**src/rtl/intf_bus_master_if.sv**
```systemverilog
// Bundle of command, bus-beat and response signals around the burst-read master.
interface intf_bus_master_if #(
    parameter int unsigned ADDR_W = 8,
    parameter int unsigned DATA_W = 8
);
    logic              cmd_valid;
    logic              cmd_ready;
    logic [ADDR_W-1:0] cmd_addr;
    logic [ADDR_W-1:0] cmd_len;

    logic              bus_enable;
    logic              bus_read;
    logic [ADDR_W-1:0] bus_addr;
    logic [DATA_W-1:0] bus_data;

    logic              rsp_valid;
    logic              rsp_ready;
    logic [DATA_W-1:0] rsp_data;
    logic              rsp_last;

    modport master (
        input  cmd_valid, cmd_addr, cmd_len, bus_data, rsp_ready,
        output cmd_ready, bus_enable, bus_read, bus_addr, rsp_valid, rsp_data, rsp_last
    );

    modport slave (
        output cmd_valid, cmd_addr, cmd_len, bus_data, rsp_ready,
        input  cmd_ready, bus_enable, bus_read, bus_addr, rsp_valid, rsp_data, rsp_last
    );
endinterface

```
**src/rtl/intf_bus_master.sv**
```systemverilog
// Burst-read initiator: issues credit-limited bus beats and buffers the returned
// data onto a registered valid/ready response stream.
module intf_bus_master #(
    parameter int unsigned ADDR_W     = 8,
    parameter int unsigned DATA_W     = 8,
    parameter int unsigned RD_LAT     = 1,
    parameter int unsigned FIFO_DEPTH = 4
) (
    input  logic              clk,
    input  logic              rst,
    intf_bus_master_if.master bus,
    output logic              busy
);
    localparam int unsigned PTR_W = $clog2(FIFO_DEPTH);
    localparam int unsigned CNT_W = $clog2(FIFO_DEPTH + 1);
    localparam int unsigned REM_W = ADDR_W + 1;
    localparam int unsigned ENT_W = DATA_W + 1;

    typedef enum logic [1:0] {IDLE, ISSUE, DRAIN} state_t;

    state_t            state;
    logic [ADDR_W-1:0] addr;
    logic [REM_W-1:0]  remaining;
    logic [CNT_W-1:0]  inflight;
    logic [CNT_W-1:0]  count;
    logic [PTR_W-1:0]  rd_ptr;
    logic [PTR_W-1:0]  wr_ptr;
    logic              beat_last;
    logic [RD_LAT-1:0] dl_vld;
    logic [RD_LAT-1:0] dl_last;
    logic [ENT_W-1:0]  mem [FIFO_DEPTH];

    logic              accept;
    logic              issue;
    logic              issue_last;
    logic [ADDR_W-1:0] issue_addr;
    logic              credit;
    logic              push;
    logic              push_last;
    logic              pop;
    logic [CNT_W-1:0]  count_kept;
    logic [CNT_W-1:0]  count_n;
    logic [PTR_W-1:0]  rd_ptr_n;

    // Credit ignores a same-cycle pop, so buffered plus in-flight never exceeds the FIFO.
    assign credit     = ({1'b0, count} + {1'b0, inflight}) < (CNT_W + 1)'(FIFO_DEPTH);
    assign accept     = (state == IDLE) & bus.cmd_ready & bus.cmd_valid;
    assign issue      = accept | ((state == ISSUE) & (remaining != '0) & credit);
    assign issue_last = (state == IDLE) ? (bus.cmd_len == '0) : (remaining == REM_W'(1));
    assign issue_addr = (state == IDLE) ? bus.cmd_addr : addr;
    assign push       = dl_vld[RD_LAT-1];
    assign push_last  = dl_last[RD_LAT-1];
    assign pop        = bus.rsp_valid & bus.rsp_ready;
    assign count_kept = count - CNT_W'(pop);
    assign count_n    = count_kept + CNT_W'(push);
    assign rd_ptr_n   = rd_ptr + PTR_W'(pop);

    // Per-beat {valid,last} tracker aligned to the responder's read latency.
    if (RD_LAT > 1) begin : g_dl
        always_ff @(posedge clk or posedge rst) begin
            if (rst) begin
                dl_vld  <= '0;
                dl_last <= '0;
            end else begin
                dl_vld  <= {dl_vld[RD_LAT-2:0], bus.bus_enable};
                dl_last <= {dl_last[RD_LAT-2:0], beat_last};
            end
        end
    end else begin : g_dl1
        always_ff @(posedge clk or posedge rst) begin
            if (rst) begin
                dl_vld  <= '0;
                dl_last <= '0;
            end else begin
                dl_vld  <= bus.bus_enable;
                dl_last <= beat_last;
            end
        end
    end

    always_ff @(posedge clk) begin
        if (push) begin
            mem[wr_ptr] <= {push_last, bus.bus_data};
        end
    end

    always_ff @(posedge clk or posedge rst) begin
        if (rst) begin
            state          <= IDLE;
            addr           <= '0;
            remaining      <= '0;
            inflight       <= '0;
            count          <= '0;
            rd_ptr         <= '0;
            wr_ptr         <= '0;
            beat_last      <= 1'b0;
            bus.cmd_ready  <= 1'b0;
            bus.bus_enable <= 1'b0;
            bus.bus_read   <= 1'b0;
            bus.bus_addr   <= '0;
            bus.rsp_valid  <= 1'b0;
            bus.rsp_data   <= '0;
            bus.rsp_last   <= 1'b0;
            busy           <= 1'b0;
        end else begin
            bus.bus_enable <= issue;
            bus.bus_read   <= issue;
            beat_last      <= issue & issue_last;
            if (issue) begin
                bus.bus_addr <= issue_addr;
            end
            inflight <= inflight - CNT_W'(push) + CNT_W'(issue);

            // The FIFO head is mirrored into the rsp_* registers as it changes.
            count  <= count_n;
            rd_ptr <= rd_ptr_n;
            if (push) begin
                wr_ptr <= wr_ptr + PTR_W'(1);
            end
            if (count_n != '0) begin
                bus.rsp_valid <= 1'b1;
                if (count_kept == '0) begin
                    {bus.rsp_last, bus.rsp_data} <= {push_last, bus.bus_data};
                end else begin
                    {bus.rsp_last, bus.rsp_data} <= mem[rd_ptr_n];
                end
            end else begin
                bus.rsp_valid <= 1'b0;
            end

            case (state)
                IDLE: begin
                    if (accept) begin
                        bus.cmd_ready <= 1'b0;
                        addr          <= issue_addr + ADDR_W'(1);
                        remaining     <= REM_W'(bus.cmd_len);
                        state         <= (bus.cmd_len == '0) ? DRAIN : ISSUE;
                        busy          <= 1'b1;
                    end else begin
                        bus.cmd_ready <= 1'b1;
                    end
                end
                ISSUE: begin
                    if (issue) begin
                        addr      <= addr + ADDR_W'(1);
                        remaining <= remaining - REM_W'(1);
                        if (issue_last) begin
                            state <= DRAIN;
                        end
                    end
                end
                DRAIN: begin
                    if ((inflight == '0) && (count_n == '0)) begin
                        state         <= IDLE;
                        bus.cmd_ready <= 1'b1;
                        busy          <= 1'b0;
                    end
                end
                default: state <= IDLE;
            endcase
        end
    end
endmodule

```
**src/flat_wrapper.sv**
```systemverilog
// flat-port wrapper written by rule: the top's interface ports become plain ports
module intf_bus_master_flat 
#(
    parameter int unsigned ADDR_W     = 8,
    parameter int unsigned DATA_W     = 8,
    parameter int unsigned RD_LAT     = 1,
    parameter int unsigned FIFO_DEPTH = 4
)
  (clk, rst, busy, bus_cmd_valid, bus_cmd_addr, bus_cmd_len, bus_bus_data, bus_rsp_ready, bus_cmd_ready, bus_bus_enable, bus_bus_read, bus_bus_addr, bus_rsp_valid, bus_rsp_data, bus_rsp_last);
  intf_bus_master_if #(.ADDR_W(ADDR_W), .DATA_W(DATA_W)) bus_i ();
  input  logic clk;
  input  logic rst;
  output logic busy;
  input wire logic [$bits(bus_i.cmd_valid)-1:0] bus_cmd_valid;
  input wire logic [$bits(bus_i.cmd_addr)-1:0] bus_cmd_addr;
  input wire logic [$bits(bus_i.cmd_len)-1:0] bus_cmd_len;
  input wire logic [$bits(bus_i.bus_data)-1:0] bus_bus_data;
  input wire logic [$bits(bus_i.rsp_ready)-1:0] bus_rsp_ready;
  output wire logic [$bits(bus_i.cmd_ready)-1:0] bus_cmd_ready;
  output wire logic [$bits(bus_i.bus_enable)-1:0] bus_bus_enable;
  output wire logic [$bits(bus_i.bus_read)-1:0] bus_bus_read;
  output wire logic [$bits(bus_i.bus_addr)-1:0] bus_bus_addr;
  output wire logic [$bits(bus_i.rsp_valid)-1:0] bus_rsp_valid;
  output wire logic [$bits(bus_i.rsp_data)-1:0] bus_rsp_data;
  output wire logic [$bits(bus_i.rsp_last)-1:0] bus_rsp_last;
  assign bus_i.cmd_valid = bus_cmd_valid;
  assign bus_i.cmd_addr = bus_cmd_addr;
  assign bus_i.cmd_len = bus_cmd_len;
  assign bus_i.bus_data = bus_bus_data;
  assign bus_i.rsp_ready = bus_rsp_ready;
  assign bus_cmd_ready = bus_i.cmd_ready;
  assign bus_bus_enable = bus_i.bus_enable;
  assign bus_bus_read = bus_i.bus_read;
  assign bus_bus_addr = bus_i.bus_addr;
  assign bus_rsp_valid = bus_i.rsp_valid;
  assign bus_rsp_data = bus_i.rsp_data;
  assign bus_rsp_last = bus_i.rsp_last;
  intf_bus_master #(.ADDR_W(ADDR_W), .DATA_W(DATA_W), .RD_LAT(RD_LAT), .FIFO_DEPTH(FIFO_DEPTH)) u_core (.clk(clk), .rst(rst), .bus(bus_i), .busy(busy));
endmodule
```
**config.mk**
```make
export PLATFORM = ihp-sg13g2
export DESIGN_NAME = intf_bus_master_flat
export DESIGN_NICKNAME = d
export VERILOG_FILES = /design/src/rtl/intf_bus_master_if.sv /design/src/rtl/intf_bus_master.sv /design/src/flat_wrapper.sv
export SDC_FILE = /design/constraint.sdc
export NUM_CORES = 1
export LEC_CHECK = 0
export BUFFER_PORTS_ARGS = -buffer_cell sg13g2_buf_4
export CORE_MARGIN = 20
export CORE_UTILIZATION = 60
export CTS_CLUSTER_DIAMETER = 50
export DETAILED_ROUTE_END_ITERATION = 8
export HOLD_SLACK_MARGIN = 0.03
export PLACE_DENSITY = 0.85
export SYNTH_ARGS = -nofsm -noshare
export SYNTH_HDL_FRONTEND = slang
export SYNTH_SLANG_ARGS = --single-unit
export TNS_END_PERCENT = 100
```
**constraint.sdc**
```tcl
create_clock -name clk -period 2.9 [get_ports clk]
set_input_delay 0 -clock clk [delete_from_list [all_inputs] [get_ports clk]]
set_output_delay 0 -clock clk [all_outputs]
set_load 0.02 [all_outputs]
```
Word level (Yosys, flattened, before mapping)
Memory sizes are Yosys's and may differ from the RTL's. Index checks and enable logic that the tools add are counted.

$add $sub $neg: 10. Magnitude comparators: 1. Equality and inequality tests: 7. Mux-type cells: 25. Bitwise operators: 7. Reductions and logical operators: 14.

Operators by type and width (count): $mux 8 (4); $mux 9 (2); $pmux 9 s2 (1); $add 8x1->8 const B (2); $pmux 8 s2 (1); $mux 2 (5); $eq 9x1->1 const B (1); $logic_not 3->1 (3); $mux 1 (9); $reduce_bool 9->1 (1); $sub 9x1->9 const B (1); $logic_not 8->1 (1); $ne 2x1->1 const B (4); $add 3x1->3 (2); $and 1x1->1 (6); $pmux 2 s3 (1); $reduce_and 3->1 (2); $sub 3x1->3 (2); $add 3x3->4 (1); $lt 4x3->1 const B (1); $pmux 1 s2 (2); $reduce_and 4->1 (1); $reduce_bool 2->1 (2); $reduce_bool 3->1 (1); 8 further kinds (8).

Register bits after elaboration: 53. Memory bits (writable): 36. Memories kept: 1.

Memory list: u_core.mem (depth 4, width 9, read ports 1, clocked after Yosys merged registers in 0, write ports 1, RTL line intf_bus_master.sv:31) `logic [ENT_W-1:0] mem [FIFO_DEPTH];`.

Depth between registers and ports, before layout
Gate-level depths: netlist of run 1.

Depth in word-level cells: 7. Depth in mapped cells: 10. Depth with buffers taken out: 7.

Worst setup path before layout of run 1
OpenSTA, ideal clock, no wires.

Kind: reg-to-reg. From: register u_core.state[0]. To: register u_core.addr[7]. Data arrival time: 1158 ps. Data required time: 2761 ps. Slack: 1603 ps. Cell stages (with the launch flop): 9. Clock period less this slack: 1297 ps. Cells stage by stage: dfrbpq_1 > buf_8 > or2_1 > buf_1 > mux2_1 > nand4_1 > mux2_1 > a221oi_1 > nor4_1.

Longest elaborated chain between the ends: 6. Elaborated cells between the ends (all ways): 15. Classes of those cells: add/sub (1); eq/ne (3); mux (3); bitwise (5); reduce/logical (3).

RTL lines: start, declared (RTL line intf_bus_master.sv:21) `state_t state;`; start signal, assigned (RTL line intf_bus_master.sv:137) `state <= (bus.cmd_len == '0) ? DRAIN : ISSUE;`; branches (longest 6 deep; another with $add 8x1->8); end signal, assigned (RTL line intf_bus_master.sv:135) `addr <= issue_addr + ADDR_W'(1);`; end signal, assigned (RTL line intf_bus_master.sv:145) `addr <= addr + ADDR_W'(1);`; end, declared (RTL line intf_bus_master.sv:22) `logic [ADDR_W-1:0] addr;`.

Several ways; the timed one is not identified. The select of a mux whose other input is x is not followed. A chain may end at the register's enable or synchronous reset.

Worst setup path after layout of run 1
From: register, netlist name u_core.bus.rsp_valid. To: register, netlist name u_core.bus.rsp_data[5].

Longest elaborated chain between the ends: 4. Elaborated cells between the ends (all ways): 8. Classes of those cells: add/sub (3); mux (1); bitwise (1); reduce/logical (2); memory (1).

RTL lines: $and 1x1->1 * (RTL line intf_bus_master.sv:53) `assign pop = bus.rsp_valid & bus.rsp_ready;`; $sub 3x1->3 / $add 2x1->2 (equally long branches) (RTL line intf_bus_master.sv:54, intf_bus_master.sv:56); $add 3x1->3, or another cell as far along (RTL line intf_bus_master.sv:55) `assign count_n = count_kept + CNT_W'(push);`; $reduce_bool 3->1 / $mux 8 (equally long branches) (RTL line intf_bus_master.sv:120, intf_bus_master.sv:122).

Mark *: on every way between the ends. The rest lies on a longest branch, timed or not.

==> impl_metrics.yaml, run 1 <==
outcome:
  outcome: "finished, violations left"
  violations: "fanout limit"
timing:
  drv_fanout: 1
  setup_viol: 0
  tightest_slew_ps: 580.9
  fmax_mhz: 508.8
  whs_ps: 201.5
  timing.final.crit_share_pct: 67.77
  skew_ps: 7.243
  fin_crit_ps: 1965
  tns_ps: 0
  hold_viol: 0
  rsz0062_at_grt: "false"
  finalMaxSlewViolations: 0
  slew_headroom_pct: 76.83
power:
  total_power_uw: 5330
  p_sw_uw: 1578
  switching_share_pct: 29.60
  powerDensity_nw_per_um2: 520.2
  clkPwrFrac_pct: 13.7
  p_leak_uw: 0.2789
  intPower_uw: 3753
  pwr-share-comb_pct: 34.3
  seqPwrFrac_pct: 52.0
  irDropWorstVdd_v: 0.006543
detailed_routing:
  wire_per_inst_um: 25.78
  avgViaCountPerCell: 6.378
  via_count: 3948
  drtIter0Drc: 269
  drt_pass1_iterations: 4
  drc: 0
  wirelength_um: 15960
  ant_nets: 0
final_layout:
  drive_gt1_share_pct: 11.79
  final_area_um2: 10250
  fin_nets: 642
  area_growth_pct: 21.44
  instances_no_fill: 619
  antennaDiodeCount: 0
worst_setup_path:
  cp.depth: 8
  r2r-end: "u_core.bus.rsp_data[5]"
  crit_path_end_kind: "flip-flop"
  critPathBufInv: 2
  cp_max_fo: 8
  crit_family: "simple AND/OR/NAND/NOR gates"
  crit_chain: "nand2_2, and2_1, nor4_1, a21o_1, buf_1, buf_1, nand2_1, o21ai_1"
  arrival_ps: 2180
  criticalPathCategory: "flip-flop to flip-flop"
  worst_setup_path_start_kind: "flip-flop"
  r2r_cells: 8
  ff2ff_setup_slack_ps: 930
  cpMostUsedCell: "buf_1"
  reg2reg_from: "u_core.bus.rsp_valid"
  cp_slowest_cell: "nor4_1"
  cp.required_ps: 3110
  cp_slowest_stage_delay_ps: 490
synth:
  synth_seq_cells: 89
  synthTopCellsByCount: "dfrbpq_1, o21ai_1, mux2_1, nand2_1, a21oi_1"
  syn_area_per_cell_um2: 17.65
  synthMuxAreaShare_pct: 11.22
  synth_seq_area_share_pct: 51.67
  yosysUniqueCellTypes: 35
  synth-xor-area-share_pct: 2.236
  synth_flop_cell: "dfrbpq_1"
  synth_area_um2: 8439
  synth_compound_area_share_pct: 14.64
  yosys-top-cells-area: "dfrbpq_1, mux2_1, o21ai_1, a21oi_1, nand2_1"
  synthCells: 478
  yosys_warnings: 1
  synthMostInstantiatedCell: "dfrbpq_1"
  synthSimpleGateAreaFrac_pct: 14.64
  synth.top_cell.area_share_pct: 51.67
  synth_area_leader_cell: "dfrbpq_1"
  synth_comb_area_leader: "simple AND/OR/NAND/NOR gates"
clock_network:
  ctsHtreeMaxLevel: 4
  cts-resized-gates: 0
  cts_buffers: 17
  clock_latency_ps: 340
  cts_tree: "done"
  cts_sinks: 89
  postCtsSetupBuffers: 0
  root_buffer: "buf_4"
  clkTransAtPathRegs_ps: 40
  cts_buffer_depth: 2
flow_run:
  drv_cap: 0
placed_design:
  dpl_cell_area_um2: 9360
  dp_hpwl_um: 11820
  gp_congestion: 0.5040
  io_buffers: 49
  place_inst: 567
global_route:
  overflow: 0
  grt_pass1_vias: 3944
  antenna_found_initial: 0
  grt_pass1_wl_um: 25780
  grt_max_degree: 17
  grtUsageTotal_pct: 8.717
worst_hold_path:
  hold_class: "flip-flop to flip-flop"
  min_delay_worst_endpoint: "u_core.dl_last"
  holdPathStages: 0
  min-delay-start: "u_core.beat_last"
die:
  die_y_um: 158.6
  tapCellCount: 0
  start_util_pct: 63.02
  die_width_um: 158.6
  num_rows: 30
  dieArea_um2: 25150
  core_um2: 13390
  ioPinCount: 50
final cells by class:
class	instances	area [µm²]
clock buffers	17	391.9
clock inverters	7	38.10
inverters	23	130.6
multi-input cells	330	3607
fillers	539	3143
tie cells	36	261.3
repair buffers	117	1459
flip-flops and latches	89	4360
power by group through the flow:
stage / Clock (µW) / Combinational (µW) / Sequential, µW
CTS: 740 / 1820 / 2770
finish: 728 / 1830 / 2770
global route: 784 / 2010 / 2820
detailed placement: 0 / 1770 / 2780
floorplan: 0 / 1280 / 2740
global placement: 0 / 1690 / 2750
routing by layer:
layer | vias to the layer above | track usage [%] | wire (µm)
Metal1 | 1995 | - | -
Metal2 | 1813 | 22.95 | 8617
Metal3 | 140 | 12.85 | 6634
Metal4 | 0 | 0.3215 | 704
Metal5 | - | 0 | 0
flip-flops by register name (all words and copies together), names as in the netlist:
name                   count
u_core.bus.bus_addr        8
u_core.count               3
u_core.bus.cmd_ready       1
u_core.bus.rsp_last        1
u_core.bus.rsp_data        8
u_core.bus.rsp_valid       1
u_core.state               2
u_core.inflight            3
u_core.rd_ptr              2
u_core.dl_vld              1
u_core.mem                36
u_core.wr_ptr              2
u_core.bus.bus_enable      1
u_core.remaining           9
u_core.dl_last             1
u_core.beat_last           1
u_core.busy                1
u_core.addr                8
repair_timing:
| item | 4_1_cts | 5_1_grt |
|---|---|---|
| hold buffers | 28 | 0 |
| hold endpoints to repair | 71 | 0 |
| setup endpoints to repair | 0 | 0 |
cells by family (layout without fill, tap and decap cells):
group / Yosys count / in the layout
flip-flops: 89 / 89
other: 1 / 36
XOR/XNOR: 13 / 13
AO/OA/AOI/OAI: 125 / 125
buffers and inverters: 58 / 164
multiplexers: 52 / 52
AND/OR/NAND/NOR: 140 / 140
per-stage QoR:
stage / worst slack [ps] / util [%]
global route: 736.2 / 76.53
finish: 934.6 / 76.53
detailed placement: 1012 / 69.91
global placement: 1138 / 69.91
CTS: 933.0 / 76.53
floorplan: 1603 / -
worst reg2reg max path, stage delays in order, from the launching register on:
cell      delay, ps
dfrbpq_1        230
nand2_2         110
and2_1          140
nor4_1          490
a21o_1          340
buf_1           200
buf_1           200
nand2_1         100
o21ai_1          40
worst max-delay path by stage:
| stage | startpoint | to | slack [ps] |
|---|---|---|---|
| 6_report | u_core.bus.rsp_valid | u_core.bus.rsp_data[5] | 930 |
| 3_5_place_dp | u_core.bus.rsp_valid | u_core.bus.rsp_data[1] | 1010 |
| 3_3_place_gp | u_core.state[0] | u_core.bus.bus_addr[2] | 1140 |
| 5_1_grt | u_core.bus.rsp_valid | u_core.bus.rsp_data[2] | 740 |
| 2_1_floorplan | u_core.state[0] | u_core.addr[7] | 1600 |
| 4_1_cts | u_core.bus.rsp_valid | u_core.bus.rsp_data[5] | 930 |
placed cells by master, fill, tap and decap left out, types with 4 or more instances in the layout:
cell           count
a21o_1             4
a21oi_1           33
a221oi_1          11
a22oi_1           15
and2_1            16
buf_1             40
buf_4             50
buf_8             16
dfrbpq_1          89
dlygate4sd3_1     28
inv_1             29
mux2_1            50
nand2_1           35
nand2b_1          16
nand3_1           11
nand3b_1           4
nand4_1            5
nor2_1            24
nor2b_1            5
nor3_1             6
nor4_1             7
o21ai_1           62
or2_1              4
tiehi             36
xnor2_1            9
xor2_1             4
Power figures use the tool's default switching activity.
==> run 2: changes to the inputs <==
--- a/config.mk
+++ b/config.mk
@@ -7,11 +7,11 @@
 export LEC_CHECK = 0
 export BUFFER_PORTS_ARGS = -buffer_cell sg13g2_buf_4
 export CORE_MARGIN = 20
-export CORE_UTILIZATION = 60
+export CORE_UTILIZATION = 53
 export CTS_CLUSTER_DIAMETER = 50
 export DETAILED_ROUTE_END_ITERATION = 8
 export HOLD_SLACK_MARGIN = 0.03
-export PLACE_DENSITY = 0.85
+export PLACE_DENSITY = 0.8
 export SYNTH_ARGS = -nofsm -noshare
 export SYNTH_HDL_FRONTEND = slang
 export SYNTH_SLANG_ARGS = --single-unit
==> constraint.sdc (replaced) <==
create_clock -name clk -period 1.8 [get_ports clk]
set_input_delay 0 -clock clk [delete_from_list [all_inputs] [get_ports clk]]
set_output_delay 0 -clock clk [all_outputs]
set_load 0.02 [all_outputs]
==> run 2 against run 1 <==
  * Non-clock buffer count up 6
  * Maximum frequency up 19%
  * Sequential share of layout area down 0.19 points
  * Flip-flop and latch count unchanged
  * Clock-buffer cell count unchanged
  * Largest power group unchanged
  * The run still ends with fanout limit unresolved
  * Critical path type unchanged
  * Critical endpoint is now u_core.bus.rsp_data[4]
  * Die area up 9.8%
  * Final cell count up 0.97%
  * Clock power up 63%
  * Global-route usage down 0.83 points
  * Via count down 0.91%
  * Register-to-register slack worse by 780 ps
==> impl_metrics.yaml, run 2 (same netlist as run 1, synthesis figures left out) <==
placed_design:
  dp_hpwl_um: 11820
  gp_congestion: 0.5005
  io_buffers: 49
  dpl_cell_area_um2: 9406
timing:
  finalMaxSlewViolations: 0
  timing.final.crit_share_pct: 91.68
  tightest_slew_ps: 474.7
  hold_viol: 0
  fin_crit_ps: 1650
  fmax_mhz: 606.0
  tns_ps: 0
  rsz0062_at_grt: "false"
  slew_headroom_pct: 81.07
  setup_viol: 0
  drv_fanout: 1
  skew_ps: 6.044
die:
  tapCellCount: 0
  die_y_um: 166.2
  core_um2: 15210
  die_width_um: 166.2
  dieArea_um2: 27620
  num_rows: 32
  ioPinCount: 50
  start_util_pct: 55.47
final_layout:
  max_flop_register: "u_core.mem"
  final_area_um2: 10290
  final_cell_mix: "dfrbpq_1, o21ai_1, mux2_1, buf_4, buf_1"
  antennaDiodeCount: 0
  drive_gt1_share_pct: 11.84
  n_fill_cell: 700
  largest_reg_flops: 36
  layout_commonest_cell: "dfrbpq_1"
  fin_nets: 648
  area_growth_pct: 21.97
  top_regs: "u_core.mem x36, u_core.remaining x9"
detailed_routing:
  metal3WireLength_um: 6500
  wl_metal2_um: 8328
  wl_metal4_um: 846
  drc: 0
  wire_per_inst_um: 25.15
  drtIter0Drc: 297
  via_count: 3912
  ant_nets: 0
  wirelength_um: 15720
  drt_pass1_iterations: 4
  avgViaCountPerCell: 6.259
clock_network:
  cts-resized-gates: 0
  cts_tree: "done"
  clkTransAtPathRegs_ps: 40
  cts_sinks: 89
  clock_latency_ps: 340
  ctsHtreeMaxLevel: 4
  cts_buffer_depth: 2
  cts_buffers: 17
  root_buffer: "buf_4"
worst_setup_path:
  criticalPathCategory: "flip-flop to flip-flop"
  cp.required_ps: 2020
  arrival_ps: 1870
  crit_path_start: "u_core.bus.rsp_valid"
  cp_max_fo: 8
  crit_path_end_kind: "flip-flop"
  ff2ff_setup_slack_ps: 150
  crit_path_end: "u_core.bus.rsp_data[4]"
  r2r_cells: 9
  reg2reg_from: "u_core.bus.rsp_valid"
  r2r-end: "u_core.bus.rsp_data[4]"
  worst_setup_path_start_kind: "flip-flop"
flow_run:
  drv_cap: 0
global_route:
  grtUsageTotal_pct: 7.887
  grt_max_degree: 17
  grt_pass1_wl_um: 25350
  grt_pass1_vias: 3941
  antenna_found_initial: 0
  overflow: 0
worst_hold_path:
  hold_class: "flip-flop to flip-flop"
outcome:
  violations: "fanout limit"
  outcome: "finished, violations left"
power:
  p_leak_uw: 0.3845
  powerDensity_nw_per_um2: 831.6
  irDropWorstVdd_v: 0.01057
[run 2: cell types whose count changed in the layout (fill, tap and decap cells not counted), sizes merged]
cell  previous run  this run
buf            106       112
[run 2: worst max-delay path, stage by stage (launching register included)]
cell and delay [ps]:
dfrbpq_1 230, nand2_2 130, and2_1 150, nor4_1 210, buf_1 210, buf_1 170
buf_1 180, a21oi_1 60, a22oi_1 100, o21ai_1 80
[run 2: routing by layer]
metal   GRT usage (%)  vias up  part of all wire, %
Metal5              0        -                 0.28
Metal4         0.1294        7                  5.4
Metal3          11.58      164                   41
Metal2          20.97     1744                   53
Metal1              -     1997                    -
[run 2: worst min-delay path by stage]
stage	from	slack, ps	cells past startpoint	endpoint
finish	u_core.beat_last	200	0	u_core.dl_last
global placement	u_core.beat_last	200	0	u_core.dl_last
detailed placement	u_core.beat_last	190	0	u_core.dl_last
CTS	u_core.beat_last	200	0	u_core.dl_last
global route	u_core.beat_last	210	0	u_core.dl_last
floorplan	bus_bus_data[0]	130	1	u_core.mem[0][0]
[run 2: layout make-up]
class                           instances  area (µm²)  area share, %
Sequential cell                        89        4360          42.36
Inverter                               23       130.6          1.269
Multi-Input combinational cell        330        3607          35.04
Clock inverter                          7       38.10         0.3702
Timing Repair Buffer                  123        1504          14.61
Tie cell                               36       261.3          2.538
Clock buffer                           17       391.9          3.808
[run 2: stage by stage]
stage / utilization [%] / hold WS (ps) / total power [µW] / instances / setup slack, ps
2_1_floorplan: - / 129.2 / 6480 / 513 / 503.4
3_3_place_gp: 61.83 / 196.0 / 7174 / 573 / 282.8
3_5_place_dp: 61.83 / 188.5 / 7319 / 573 / 178.5
4_1_cts: 67.66 / 203.6 / 8561 / 625 / 168.5
5_1_grt: 67.66 / 210.3 / 9042 / 625 / 25.63
6_report: 67.66 / 203.5 / 8559 / 625 / 149.7
[run 2: report_power, final]
part | switching, µW | total [µW] | internal, µW
Clock | 506 | 1190 | 682
Combinational | 1510 | 2910 | 1400
Sequential | 480 | 4460 | 3980
[run 2: repair_timing]
| item | 4_1_cts | 5_1_grt |
|---|---|---|
| setup buffers | 0 | 0 |
| endpoints found under the hold margin | 67 | 0 |
| hold buffers | 28 | 0 |
==> run 3: changes to the inputs <==
--- a/config.mk
+++ b/config.mk
@@ -5,11 +5,11 @@
 export SDC_FILE = /design/constraint.sdc
 export NUM_CORES = 1
 export LEC_CHECK = 0
-export BUFFER_PORTS_ARGS = -buffer_cell sg13g2_buf_4
 export CORE_MARGIN = 20
-export CORE_UTILIZATION = 53
+export CORE_UTILIZATION = 56
 export CTS_CLUSTER_DIAMETER = 50
 export DETAILED_ROUTE_END_ITERATION = 8
+export DONT_BUFFER_PORTS = 1
 export HOLD_SLACK_MARGIN = 0.03
 export PLACE_DENSITY = 0.8
 export SYNTH_ARGS = -nofsm -noshare
==> run 3 against run 2 <==
  * The run still ends with fanout limit unresolved
  * Via count down 4.7%
  * Sequential share of layout area increased by 3.0 points
  * Wire length shrank 2.8%
  * Largest cell class unchanged
==> impl_metrics.yaml, run 3 (same netlist as run 1, synthesis figures left out) <==
final_layout:
  max_flop_register: "u_core.mem"
  fin_nets: 599
  layout_commonest_cell: "dfrbpq_1"
  largest_reg_flops: 36
  area_growth_pct: 13.80
  utilization_pct: 66.96
  final_cell_mix: "dfrbpq_1, o21ai_1, mux2_1, buf_1, tiehi"
  top_regs: "u_core.mem x36, u_core.remaining x9"
  final_area_um2: 9604
  antennaDiodeCount: 0
  drive_gt1_share_pct: 4.688
detailed_routing:
  wire_per_inst_um: 26.52
  ant_nets: 0
  wl_metal4_um: 442
  routed.top_layer: "Metal4"
  avgViaCountPerCell: 6.472
  metal3WireLength_um: 6474
  drc: 0
  wirelength_um: 15280
  drtIter0Drc: 252
  drt_pass1_iterations: 4
  via_count: 3728
  wl_metal2_um: 8361
power:
  powerDensity_nw_per_um2: 863.7
  irDropWorstVdd_v: 0.008840
  p_leak_uw: 0.3615
timing:
  fin_crit_ps: 1679
  slew_headroom_pct: 87.07
  finalMaxSlewViolations: 0
  hold_viol: 0
  tightest_slew_ps: 324.2
  drv_fanout: 1
  setup_viol: 0
  fmax_mhz: 595.6
  timing.final.crit_share_pct: 93.27
  skew_ps: 5.787
outcome:
  outcome: "finished, violations left"
  violations: "fanout limit"
global_route:
  grt_pass1_wl_um: 24480
  overflow: 0
  grt_max_degree: 17
  grt_pass1_vias: 3737
  antenna_found_initial: 0
  grtUsageTotal_pct: 8.070
die:
  ioPinCount: 50
  die_y_um: 162.8
  die_width_um: 162.8
  core_um2: 14340
  start_util_pct: 58.84
  num_rows: 31
  tapCellCount: 0
  dieArea_um2: 26490
worst_setup_path:
  crit_chain: "and2_1, nor4_1, nand3_1, and2_2, buf_2, o21ai_1, o21ai_1, dlygate4sd3_1"
  cp_slowest_cell: "dlygate4sd3_1"
  worst_setup_path_start_kind: "flip-flop"
  criticalPathCategory: "flip-flop to flip-flop"
  cp_max_fo: 8
  crit_path_end_kind: "flip-flop"
  cp.required_ps: 2020
  cpMostUsedCell: "o21ai_1"
  arrival_ps: 1900
  cp_slowest_stage_delay_ps: 380
clock_network:
  cts_buffers: 17
  cts_sinks: 89
  cts_buffer_depth: 2
  root_buffer: "buf_4"
  ctsHtreeMaxLevel: 4
  clock_latency_ps: 340
  cts_tree: "done"
  clkTransAtPathRegs_ps: 40
flow_run:
  drv_cap: 0
placed_design:
  gp_congestion: 0.4997
  dpl_cell_area_um2: 8673
  io_buffers: 0
  dp_hpwl_um: 11250
worst_hold_path:
  hold_class: "primary input to flip-flop"
run 3: changes by cell type in the layout (fill, tap and decap cells not counted):
cell / delta
buf_4: -49
buf_1: -3
dlygate4sd3_1: +2
and2_1: -1
and2_2: +1
buf_2: +1
run 3: cell type report:
class,instances,area (µm²)
fill,656,4739
clock inverter,7,38.10
clock buffer,17,391.9
inverter,23,130.6
tie,36,261.3
timing repair buffer,74,812.9
multi-input combinational,330,3609
sequential,89,4360
run 3: per-stage QoR:
stage / setup TNS, ps / hold slack [ps] / worst slack [ps] / total power, µW / std cells
2_1_floorplan: 0 / 129.2 / 503.4 / 6480 / 513
3_3_place_gp: 0 / 131.7 / 295.8 / 6875 / 521
3_5_place_dp: 0 / 132.2 / 265.4 / 7010 / 521
4_1_cts: 0 / 73.34 / 29.81 / 8287 / 575
5_1_grt: -13.99 / 64.09 / -13.99 / 8754 / 576
6_report: 0 / 102.0 / 121.1 / 8294 / 576
run 3: per-layer routing:
layer	up-vias	track usage (%)
Metal5	-	0
Metal4	0	0.03468
Metal3	106	11.96
Metal2	1717	21.43
Metal1	1905	-
run 3: final timing paths:
path                       slack (ps)                     end  depth (start not counted)              from
max                               120     u_core.remaining[5]                          8   u_core.count[1]
min                               100          u_core.addr[2]                          4   bus_cmd_addr[1]
max reg2reg                       120     u_core.remaining[5]                          8   u_core.count[1]
min reg2reg                       190          u_core.dl_last                          0  u_core.beat_last
max in group asynchronous         870  u_core.bus.rsp_data[3]                          4               rst
min in group asynchronous         370          u_core.addr[2]                          2               rst
run 3: report_power, final:
group,internal (µW),switching (µW),total [µW]
clock network,682,504,1190
logic,1190,1300,2490
registers,3980,634,4610
run 3: critical path, delay by kind of cell, from the launching register on:
family | cells | cell delay [ps]
AOI/OAI and AO/OA | 2 | 180
buffers and inverters | 2 | 520
DFF | 1 | 240
and+or+nand+nor | 4 | 630
run 3: what timing repair did:
item,in CTS,in global routing
hold buffers,30,0
hold endpoints to repair,77,0
endpoints found under the setup margin,0,1
setup buffers,0,1
resized for setup,0,2
